--- src/rtl/freq_meter_pkg.sv ---
// ============================================================================
// Module      : freq_meter_pkg
// Description : Shared state encoding and default sizing for the frequency
//               meter and its helpers.
// Revision    : 1.0 - initial release
// ============================================================================
`default_nettype none

package freq_meter_pkg;

   // Measurement controller states
   typedef enum logic [1:0] {
      ST_IDLE = 2'd0,
      ST_GATE = 2'd1,
      ST_DONE = 2'd2
   } state_t;

   // Default result width and gate length (1 s at 50 MHz)
   localparam int DEFAULT_CNT_W       = 16;
   localparam int DEFAULT_GATE_CYCLES = 50_000_000;

   // Gate counter width; a one-cycle gate still needs a 1-bit counter
   function automatic int gate_width(input int cycles);
      return (cycles > 1) ? $clog2(cycles) : 1;
   endfunction

endpackage

`default_nettype wire

--- src/rtl/freq_meter_edge_sync.sv ---
// ============================================================================
// Module      : edge_sync
// Description : Two-flop synchronizer for an asynchronous input followed by a
//               history flop; flags one clk cycle per rising edge.
// Revision    : 1.0 - initial release
// ============================================================================
`default_nettype none

module edge_sync (
   input  logic clk,
   input  logic rst,
   input  logic sig_in,
   output logic rise
);

   logic sync1;
   logic sync2;
   logic hist;

   // Resynchronize sig_in and keep the previous synchronized sample
   always_ff @(posedge clk) begin
      if (rst) begin
         sync1 <= 1'b0;
         sync2 <= 1'b0;
         hist  <= 1'b0;
      end else begin
         sync1 <= sig_in;
         sync2 <= sync1;
         hist  <= sync2;
      end
   end

   // A rise is a synchronized 1 whose previous sample was 0
   assign rise = sync2 & ~hist;

endmodule

`default_nettype wire

--- src/rtl/freq_meter.sv ---
// ============================================================================
// Module      : freq_meter
// Description : Counts rising edges of an asynchronous signal over a fixed
//               gate window of clk cycles and publishes the saturating count.
// Revision    : 1.0 - initial release
// ============================================================================
`default_nettype none

module freq_meter
   import freq_meter_pkg::*;
#(
   parameter int CNT_W       = DEFAULT_CNT_W,
   parameter int GATE_CYCLES = DEFAULT_GATE_CYCLES
) (
   input  logic             clk,
   input  logic             rst,
   input  logic             en,
   input  logic             sig_in,
   output logic [CNT_W-1:0] freq_out,
   output logic             valid,
   output logic             ovf,
   output logic             busy
);

   localparam int                GATE_W    = gate_width(GATE_CYCLES);
   localparam logic [GATE_W-1:0] GATE_LAST = GATE_W'(GATE_CYCLES - 1);
   localparam logic [CNT_W-1:0]  CNT_MAX   = '1;

   state_t            state;
   logic [GATE_W-1:0] gate_cnt;
   logic [CNT_W-1:0]  edge_cnt;
   logic              sat;
   logic              rise;

   edge_sync u_edge_sync (
      .clk    (clk),
      .rst    (rst),
      .sig_in (sig_in),
      .rise   (rise)
   );

   // Gate controller: window timing, edge counting and result publication
   always_ff @(posedge clk) begin
      if (rst) begin
         state    <= ST_IDLE;
         gate_cnt <= '0;
         edge_cnt <= '0;
         sat      <= 1'b0;
         freq_out <= '0;
         ovf      <= 1'b0;
         valid    <= 1'b0;
      end else begin
         valid <= 1'b0;
         case (state)
            ST_IDLE: begin
               gate_cnt <= '0;
               edge_cnt <= '0;
               sat      <= 1'b0;
               if (en) state <= ST_GATE;
            end
            ST_GATE: begin
               if (!en) begin
                  // Abort wins even on the final gate cycle; result untouched
                  state    <= ST_IDLE;
                  gate_cnt <= '0;
                  edge_cnt <= '0;
                  sat      <= 1'b0;
               end else begin
                  gate_cnt <= gate_cnt + 1'b1;
                  if (rise) begin
                     // Saturate rather than wrap; remember that counts were lost
                     if (edge_cnt == CNT_MAX) sat <= 1'b1;
                     else                     edge_cnt <= edge_cnt + 1'b1;
                  end
                  if (gate_cnt == GATE_LAST) state <= ST_DONE;
               end
            end
            ST_DONE: begin
               freq_out <= edge_cnt;
               ovf      <= sat;
               valid    <= 1'b1;
               gate_cnt <= '0;
               edge_cnt <= '0;
               sat      <= 1'b0;
               state    <= en ? ST_GATE : ST_IDLE;
            end
            default: state <= ST_IDLE;
         endcase
      end
   end

   // Window-open indicator comes straight from the state register
   assign busy = (state == ST_GATE);

endmodule

`default_nettype wire
--- config.mk ---
export PLATFORM = asap7
export DESIGN_NAME = freq_meter
export DESIGN_NICKNAME = d
export VERILOG_FILES = /design/src/rtl/freq_meter_pkg.sv /design/src/rtl/freq_meter_edge_sync.sv /design/src/rtl/freq_meter.sv
export SDC_FILE = /design/constraint.sdc
export NUM_CORES = 1
export LEC_CHECK = 0
export ABC_AREA = 1
export BUFFER_PORTS_ARGS = -buffer_cell BUFx2_ASAP7_75t_R
export CAP_MARGIN = 15
export CORE_ASPECT_RATIO = 0.6
export CORE_MARGIN = 1
export CORE_UTILIZATION = 41
export CORNER = BC
export DETAILED_ROUTE_END_ITERATION = 8
export HOLD_SLACK_MARGIN = 6.0
export PLACE_DENSITY_LB_ADDON = 0.2
export SLEW_MARGIN = 5
export SYNTH_ARGS = -nofsm -noshare
export SYNTH_HDL_FRONTEND = slang
export SYNTH_HIERARCHICAL = 1
export SYNTH_MINIMUM_KEEP_SIZE = 0
export SYNTH_SLANG_ARGS = --single-unit
--- constraint.sdc ---
# times in ps, capacitances in fF
create_clock -name clk -period 310 [get_ports clk]
set_clock_uncertainty 20 [all_clocks]
set_input_delay 46.5 -clock clk [delete_from_list [all_inputs] [get_ports clk]]
set_output_delay 46.5 -clock clk [all_outputs]
set_load 5 [all_outputs]
==> results of run 1 <==
[routing by layer]
layer | global-route usage | routed length [um]
M2 | 0.206 | 503
M3 | 0.102 | 376
M4 | 0.0284 | 112
M5 | 0.0139 | 14
M6 | 0 | 0
M7 | 0 | 0
[path summary, 6_finish.rpt]
kind	startpoint	to	slack [ps]
hold / removal	en	edge_cnt[0]	8
setup / recovery	gate_cnt[0]	gate_cnt[16]	60
setup reg to reg	gate_cnt[0]	gate_cnt[16]	60
hold reg to reg	u_edge_sync/sync1	u_edge_sync/sync2	13
[stage by stage]
stage,hold slack (ps),utilization
2_1_floorplan,12.4,-
3_3_place_gp,13.3,0.446
3_5_place_dp,13.4,0.446
4_1_cts,6.93,0.463
5_1_grt,7.44,0.463
6_report,7.63,0.463
[placed cells by master (no fill, tap or decap), types with 8 or more instances in the layout]
cell / n
NAND3x1: 8
AOI21x1: 36
AND2x2: 21
NOR2x1: 60
BUFx4: 9
OAI21x1: 29
BUFx3: 8
OA211x2: 22
INVx1: 73
NAND2x1: 62
BUFx2: 25
DFFHQNx1: 66
AO21x1: 10
AND3x1: 18
[cells by family (layout without fill, tap and decap cells)]
group                  after synthesis  count (layout)  share of synthesized area
flip-flops                          66              66                      0.350
AO/OA/AOI/OAI                      112             112                      0.237
XOR/XNOR                             4               4                     0.0117
buffers and inverters               92             123                     0.0897
AND/OR/NAND/NOR                    183             183                      0.311
[worst register-to-register path: stages (launching register included)]
cell	delay (ps)
DFFHQNx1	50
NOR2x1	22
NAND2x1	21
NOR2x1	22
NAND2x1	29
INVx2	19
NAND2x1	22
AND2x2	19
NAND2x1	7
AOI21x1	9
[final cells by class]
class | instances | area (um^2)
clock inverter | 2 | 0.175
timing repair buffer | 32 | 2.45
multi-input combinational | 299 | 30.7
sequential | 66 | 19.2
tap | 64 | 1.87
inverter | 75 | 3.31
clock buffer | 14 | 1.81
fill | 650 | 69.2
[report_power, final]
part	total, uW	leakage [uW]	internal [uW]	switching, uW
clock network	273	0.00163	150	123
registers	322	0.0109	321	1.35
logic	31.1	0.0237	9.86	21.2
total	626	0.0363	481	146
[sequential cells by signal (all words and copies together), names as in the netlist]
name / count
valid: 1
ovf: 1
gate_cnt: 26
u_edge_sync/sync2: 1
state: 2
edge_cnt: 16
u_edge_sync/hist: 1
u_edge_sync/sync1: 1
sat: 1
freq_out: 16
==> summary.txt, run 1 <==
Yosys
  • Dominant cells by area after synthesis: DFFHQNx1 35%, NAND2x1 9.9%, NOR2x1 9.6%
  • Unique masters post-synth: 33
  • Sequential fraction of the synthesis area: 0.350
  • Mean Syn Cell Area: 0.120 um^2
  • Post-synth top area cell: DFFHQNx1
  • Most used DFF post-synth: DFFHQNx1
  • Synth async-reset ratio: 0
  • Warnings, synthesis: 33
  • Share of the synthesized area in the top cell type: 0.350
  • Post-synthesis cell count: between 400 and 500
  • Post-synthesis register bit count: 66
  • Most common cell in the netlist: INVx1
  • Mapped Nets: 461
  • Synth cell count leaders: 73 x INVx1, 66 x DFFHQNx1, 62 x NAND2x1
  • Cell area after synthesis: 54.9 um^2

Critical path
  • Top cell by count, worst path: NAND2x1
  • CP arrival: 266 ps
  • Cell Chain, Critical Path: NOR2x1 -> NAND2x1 -> NOR2x1 -> NAND2x1 -> INVx2 -> NAND2x1 -> AND2x2 -> NAND2x1 -> AOI21x1
  • Buf+Inv Stages, Crit Path: 1
  • Slowest CP cell: DFFHQNx1
  • Max stage delay on crit path: 50 ps
  • Worst setup SP type: flip-flop
  • Worst reg2reg path depth: 9
  • Data required, critical path: between 300 and 400 ps
  • CP Max Fanout: 4
  • Critical path's top delay family: simple AND/OR/NAND/NOR gates
  • Worst path depth: 9
  • Worst Path Class, Setup: flip-flop to flip-flop
  • CP Capture Type: flip-flop

Die
  • IO Pins: 23
  • Cell Rows: 32
  • Die area: 186 um^2
  • Die extent in y: roughly 11 um
  • Die X: 16.9 um
  • Initial Util: 0.427
  • Core Box Area: 129 um^2

Final layout
  • Final std cells w/o fill: 552
  • Fin nets: 487
  • Share of cells above drive strength 1: 0.223
  • Antenna Cells: 0
  • Final Cell Area: 59.6 um^2
  • Area Overhead vs Synth: 8.52%

STA
  • Max Clk Rate: 4000 MHz
  • Final setup viols: 0
  • RSZ-0062 raised after global routing: false
  • Max_slew headroom: 0.605
  • Slew @ Worst Pin: about 130 ps
  • Endpoints failing hold: 0
  • Crit path setup slack, layout: 59.9 ps
  • Pins Over Slew Limit: 0
  • Setup TNS Final: 0 ps
  • Part of the cycle the worst path needs: 0.807
  • Post-route minimum period: 250 ps

Placed design
  • DP Cell Count: 534
  • Pre-CTS setup slack: 62.2 ps
  • Post-DP HPWL: 741 um
  • Cell Area, Placed: ~57 um^2
  • IO buf count: 22
  • GPL Wtd Cong: 0.546

Clocking
  • Post-CTS resize count: 0
  • Clock latency on the worst-skew pair: between 40 and 50 ps
  • Root Driver: BUFx4
  • Hold-fix buffers at CTS: 2
  • CTS tree: done
  • Clk buf depth: 2
  • CTS clk-pin slew, worst paths: 17 ps
  • Post-CTS setup buffers: 0
  • Sink Count: 66
  • CTS H-Tree Depth: 3
  • TritonCTS buffer count: 9

Power and ir drop
  • Power Dens Cells: 10500 nW/um^2
  • Static leakage: 0.0363 uW
  • Tot Pwr: 626 uW
  • Peak supply drop: 2.96 mV

Drt
  • Final ANT Viol Nets: 0
  • Remaining DRCs: 0
  • Post-Route WL: 1010 um
  • DR pass1 iterations: 4
  • WL/cell: approximately 1.8 um
  • Vias/cell: 6.72
  • DR iter-0 viols: between 80 and 90
  • Vias: ~3700

GRT
  • Largest net degree at the start of global routing: 36
  • First-pass GRT wire length: 1650 um
  • Total GRT Usage: 0.0707
  • Grt total ovfl: 0
  • Vias in the first global route: approximately 3300

Worst hold path
  • Hold depth: 4
  • Worst min path class: input pin to flip-flop

Status
  • Outcome: finished, final reports clean

Job
  • Maxcap violations: 0
Power figures use the tool's default switching activity.
==> inputs of run 2 (changes only) <==
ABC_AREA = 0   (was 1)
clock period = 200 ps   (was 310 ps; I/O delays follow)
==> run 2 against run 1 <==
Effect of this change:
- the run now ends with negative setup slack unresolved
- cell area rose by 4.8%
- critical endpoint is now edge_cnt[12]
- non-clock buffer count rose by 96
- fmax rose by 8.8%
- largest power group unchanged
- routed wire length rose by 5.7%
- setup slack got worse by 90 ps
- critical path depth fell by 3
- synthesized cell count fell by 18%
- die area fell by 11%
- sequential cell count did not move
- total power rose by 64%
- sequential power rose by 56%
- clock power rose by 69%
==> summary.txt, run 2 <==
Status
  • Outcome: complete, but fails checks
  • Failing checks: negative setup slack

Final layout
  • Largest Register: gate_cnt
  • Max FFs per register: 26
  • Antenna Cells: 0
  • Final std cells w/o fill: 553
  • Fin util: 0.553
  • Fin nets: 492
  • Sequential cell area: 19.3 um^2
  • Commonest cells after routing, fill and taps aside: 84 x BUFx3, 64 x DFFHQNx1, 38 x INVx1
  • Multi-input gate area: 25.6 um^2
  • Area Overhead vs Synth: 30.1%
  • Fillers: 579
  • Final Cell Area: 62.5 um^2
  • Commonest non-fill, non-tap cell in the layout: BUFx3
  • Largest registers: gate_cnt x26, edge_cnt x16, freq_out x16
  • Share of cells above drive strength 1: 0.430

Drt
  • Remaining DRCs: 0
  • DR iter-0 viols: 92
  • Vias: just under 4000
  • Vias/cell: around 7.0
  • Final ANT Viol Nets: 0
  • DR pass1 iterations: 4
  • WL/cell: 1.92 um
  • Post-Route WL: between 1000 and 1500 um

STA
  • Post-route minimum period: 230 ps
  • Max Clk Rate: about 4300 MHz
  • RSZ-0062 raised after global routing: true
  • Part of the cycle the worst path needs: 1.15
  • Final setup viols: 27
  • Pins Over Slew Limit: 0
  • Crit path setup slack, layout: -29.9 ps
  • Max_slew headroom: 0.866
  • Endpoints failing hold: 0
  • Slew @ Worst Pin: 43.0 ps

Die
  • Cell Rows: 30
  • IO Pins: 23
  • Die extent in y: 10.4 um
  • Initial Util: 0.426
  • Die area: 166 um^2
  • Die X: ~16 um
  • Core Box Area: 113 um^2

Placed design
  • Cell Area, Placed: 57.1 um^2
  • GPL Wtd Cong: 0.554
  • Post-DP HPWL: 777 um
  • IO buf count: 22
  • Pre-CTS setup slack: -42.0 ps
  • DP Cell Count: 510

Critical path
  • Worst setup SP type: flip-flop
  • Data required, critical path: 217 ps
  • CP arrival: 247 ps
  • CP Capture Type: flip-flop
  • Max stage delay on crit path: 40 ps
  • Cell Chain, Critical Path: OR4x2 -> OR5x2 -> OR4x1 -> BUFx6f -> OR3x1 -> AOI22x1
  • CP Max Fanout: 5
  • Slowest CP cell: OR5x2
  • Worst Path Class, Setup: flip-flop to flip-flop

Clocking
  • Clk buf depth: 2
  • TritonCTS buffer count: 9
  • Root Driver: BUFx4
  • CTS clk-pin slew, worst paths: 17 ps
  • Clock latency on the worst-skew pair: 47 ps
  • Sink Count: 66
  • CTS H-Tree Depth: 3
  • CTS tree: done

GRT
  • Vias in the first global route: 3525
  • Total GRT Usage: 0.0804
  • Largest net degree at the start of global routing: 21
  • GRT busiest layer: M2
  • Grt total ovfl: 0
  • GRT M3 Usage: 0.124
  • M4 GRT Util: 0.0278
  • First-pass GRT wire length: 1720 um
  • Grt M2 use: 0.225

Yosys
  • Share of the synthesized area in the top cell type: 0.401
  • Post-synth top area cell: DFFHQNx1
  • Dominant cells by area after synthesis: DFFHQNx1 40%, OA211x2 5.6%, OR3x1 5.1%
  • Mapped Nets: 377
  • Cell area after synthesis: 48.0 um^2
  • Warnings, synthesis: 33
  • Post-synthesis cell count: 373
  • Sequential fraction of the synthesis area: 0.401
  • Most used DFF post-synth: DFFHQNx1
  • Synth cell count leaders: 66 x DFFHQNx1, 40 x INVx1, 28 x OR3x1
  • Synth async-reset ratio: 0
  • Mean Syn Cell Area: 0.129 um^2
  • Unique masters post-synth: 34
  • Post-synthesis register bit count: 66
  • Most common cell in the netlist: DFFHQNx1

Worst hold path
  • Worst min path class: input pin to flip-flop

Power and ir drop
  • Static leakage: 0.0496 uW
  • Power Dens Cells: approximately 16000 nW/um^2
  • Peak supply drop: around 4.1 mV

Job
  • Maxcap violations: 0
[run 2: routing by layer]
| metal | wire length (um) | vias up | part of all wire |
|---|---|---|---|
| M1 | - | 1558 | - |
| M6 | 0 | 0 | 0 |
| M3 | 412 | 197 | 0.39 |
| M2 | 527 | 2116 | 0.50 |
| M4 | 106 | 20 | 0.10 |
| M7 | 0 | - | 0 |
| M5 | 17 | 0 | 0.016 |
[run 2: worst paths after layout]
path	cells after the start	from	slack (ps)	endpoint
max	6	edge_cnt[0]	-30	edge_cnt[12]
min	4	rst	7	gate_cnt[2]
max reg2reg	6	edge_cnt[0]	-30	edge_cnt[12]
min reg2reg	1	u_edge_sync/sync1	14	u_edge_sync/sync2
[run 2: through the flow]
step,hold slack [ps],TNS (ps),total power (uW)
after floorplan,5.21,-813,557
after global placement,13.8,-559,573
after detailed placement,14.7,-620,574
after CTS,6.77,-441,1030
after global routing,6.00,-559,1050
final,7.28,-455,1020
[run 2: area by class of cell]
cell class / count / area share
clock buffers: 14 / 0.0329
repair buffers: 128 / 0.189
flip-flops and latches: 66 / 0.309
well taps: 60 / 0.0280
multi-input cells: 242 / 0.410
inverters: 41 / 0.0294
clock inverters: 2 / 0.00233
[run 2: worst max-delay path, delay by kind of cell, from the launching register on]
kind / cells / cell delay [ps]
AO/OA/AOI/OAI: 1 / 11
AND/OR/NAND/NOR: 4 / 131
flip-flops: 1 / 39
buffers and inverters: 1 / 18
[run 2: cells by family (layout without fill, tap and decap cells)]
kind of cell    Yosys count  in the layout  synth area share
compound gates          112            113             0.267
xor+xnor                  1              1           0.00334
buf+inv                  66            185            0.0789
flops                    66             66             0.401
simple gates            128            128             0.250
[run 2: power by group]
part           internal, uW  total [uW]  switching, uW
Combinational          29.0        62.0           33.0
Clock                   269         462            193
Sequential              499         501           1.69
Total                   797        1020            228
[run 2: what timing repair did]
action / CTS / global route
gates resized for setup: 11 / 13
cloned: 1 / 1
setup buffers: 14 / 6
hold buffers: 6 / 0
pin swaps: 13 / 11
endpoints found under the hold margin: 15 / 0
setup endpoints to repair: 30 / 32
==> inputs of run 3 (changes only) <==
ABC_AREA = 1   (was 0)
==> run 3 against run 2 <==
Effect of this change:
- the run still ends with negative setup slack unresolved
- setup slack better by 26 ps
- clock power up 9.7%
- non-clock buffer count down 20
- die area up 12%
- sequential power about the same
- final cell count up 14%
- worst hold slack worse by 0.53 ps
- utilization down 2.8 points
- sequential share of layout area down 2.4 points
- fmax up 13%
- cell area up 8.4%
- register-to-register slack better by 26 ps
- highest routed layer unchanged
==> summary.txt, run 3 (synthesis gave the netlist of run 1 again) <==
Status
  • Outcome: complete, but fails checks
  • Failing checks: negative setup slack

Drt
  • DR pass1 iterations: 4
  • Vias/cell: 6.48
  • DR iter-0 viols: 80
  • Wl on M2: 551 um
  • Final ANT Viol Nets: 0
  • Routed wl M4: 93 um
  • M3 Wirelength: 444 um
  • Post-Route WL: 1100 um
  • Vias: around 4000
  • WL/cell: 1.75 um
  • Remaining DRCs: 0

Die
  • Die X: roughly 17 um
  • Initial Util: 0.427
  • IO Pins: 23
  • Cell Rows: 32
  • Core Box Area: 129 um^2
  • Die extent in y: 11.0 um
  • Die area: 186 um^2

Power and ir drop
  • Static leakage: 0.0478 uW
  • Peak supply drop: between 4 and 5 mV
  • Power Dens Cells: 15700 nW/um^2

Critical path
  • CP Max Fanout: 4
  • Worst setup SP type: flip-flop
  • Data required, critical path: 218 ps
  • R2R Path Start: edge_cnt[3]
  • CP arrival: 222 ps
  • CP startpoint: edge_cnt[3]
  • CP Capture Type: flip-flop
  • Worst Path Class, Setup: flip-flop to flip-flop

Placed design
  • Post-DP HPWL: slightly above 800 um
  • DP Cell Count: 593
  • IO buf count: 22
  • GPL Wtd Cong: 0.548

Final layout
  • Max FFs per register: 26
  • Share of cells above drive strength 1: 0.346
  • Antenna Cells: 0
  • Fillers: ~700
  • Sequential cell area: 19.3 um^2
  • Multi-input gate area: around 31 um^2
  • Commonest non-fill, non-tap cell in the layout: INVx1
  • Area Overhead vs Synth: 23.2%
  • Final std cells w/o fill: roughly 630
  • Largest Register: gate_cnt
  • Commonest cells after routing, fill and taps aside: 73 x INVx1, 69 x BUFx3, 65 x DFFHQNx1
  • Largest registers: gate_cnt x26, edge_cnt x16, freq_out x16
  • Fin nets: 563

Clocking
  • CTS tree: done
  • Clock latency on the worst-skew pair: 48 ps
  • CTS clk-pin slew, worst paths: 18 ps
  • Root Driver: BUFx4
  • TritonCTS buffer count: 9
  • CTS H-Tree Depth: 3
  • Clk buf depth: 2
  • Sink Count: 66

STA
  • Part of the cycle the worst path needs: 1.02
  • Crit path setup slack, layout: -3.46 ps
  • Setup TNS Final: -20.6 ps
  • Endpoints failing hold: 0
  • Post-route minimum period: 203 ps
  • RSZ-0062 raised after global routing: true
  • Max_slew headroom: 0.808
  • Pins Over Slew Limit: 0
  • Max Clk Rate: 4920 MHz
  • Slew @ Worst Pin: 61.5 ps
  • Final setup viols: 14
  • Hold slack: 6.74 ps

Worst hold path
  • Hold_sp: rst
  • Worst min path class: input pin to flip-flop

GRT
  • Grt total ovfl: 0
  • First-pass GRT wire length: 1790 um
  • Total GRT Usage: 0.0749
  • Vias in the first global route: about 3700
  • Largest net degree at the start of global routing: 31

Job
  • Maxcap violations: 0
==> run 3: cell types whose count changed in the layout (fill, tap and decap cells not counted), moves of 9 or more <==
cell	previous run	this run
NAND2x2	0	9
AOI21x1	15	36
BUFx3	84	69
AND2x2	6	21
NOR2x1	10	58
AND3x1	7	18
NAND2x1	27	55
INVx1	38	73
OR2x2	10	0
OR3x1	26	1
AO21x1	26	10
OAI21x1	20	29
OR4x1	22	3
==> run 3: what timing repair did <==
action                                  in CTS  in global routing
setup buffers                                2                  8
hold endpoints to repair                    12                  0
gates cloned                                 0                  1
endpoints found under the setup margin       5                 29
pin swaps                                    2                 24
hold buffers                                 8                  0
resized for setup                            0                  6
==> run 3: worst max-delay path: stages, from the launching register on <==
cell and delay [ps]:
DFFHQNx1 42, NOR2x1 18, NAND2x2 14, NOR2x2 14, NAND2x2 15, NOR2x2 9, AOI21x1 18, BUFx3 22
OAI21x1 8, AOI21x1 9
==> run 3: per-stage QoR <==
step | util | setup WS (ps) | total power [uW] | cell area, um^2
floorplan | - | -26.9 | 561 | 55.3
global placement | 0.492 | -4.60 | 572 | 63.4
finish | 0.526 | -3.46 | 1070 | 67.7
global route | 0.526 | -9.20 | 1090 | 67.7
detailed placement | 0.492 | -6.93 | 572 | 63.4
CTS | 0.517 | -0.108 | 1070 | 66.6
==> run 3: final timing paths <==
kind / end / slack [ps] / depth (start not counted)
max: edge_cnt[14] / -3 / 9
min reg2reg: u_edge_sync/sync2 / 13 / 1
min: gate_cnt[17] / 7 / 4
max reg2reg: edge_cnt[14] / -3 / 9
==> run 3: final cells by class <==
| class | instances | area share |
|---|---|---|
| Tap cell | 64 | 0.0276 |
| Clock inverter | 1 | 0.00108 |
| Sequential cell | 66 | 0.285 |
| Multi-Input combinational cell | 299 | 0.462 |
| Inverter | 75 | 0.0489 |
| Clock buffer | 15 | 0.0349 |
| Timing Repair Buffer | 108 | 0.141 |
==> run 3: metal layers <==
metal  vias up  part of all wire  track usage
M1        1671                 -            -
M2        2199              0.50        0.212
M3         179              0.40        0.120
M4          19             0.085       0.0239
M5           0             0.010       0.0133
M6           0                 0            0
M7           -                 0            0
==> run 3: power breakdown <==
part | switching (uW) | leakage (uW) | internal, uW
combinational | 36.3 | 0.0347 | 23.1
clock | 191 | 0.00215 | 316
sequential | 1.41 | 0.0109 | 497
total | 229 | 0.0478 | 836
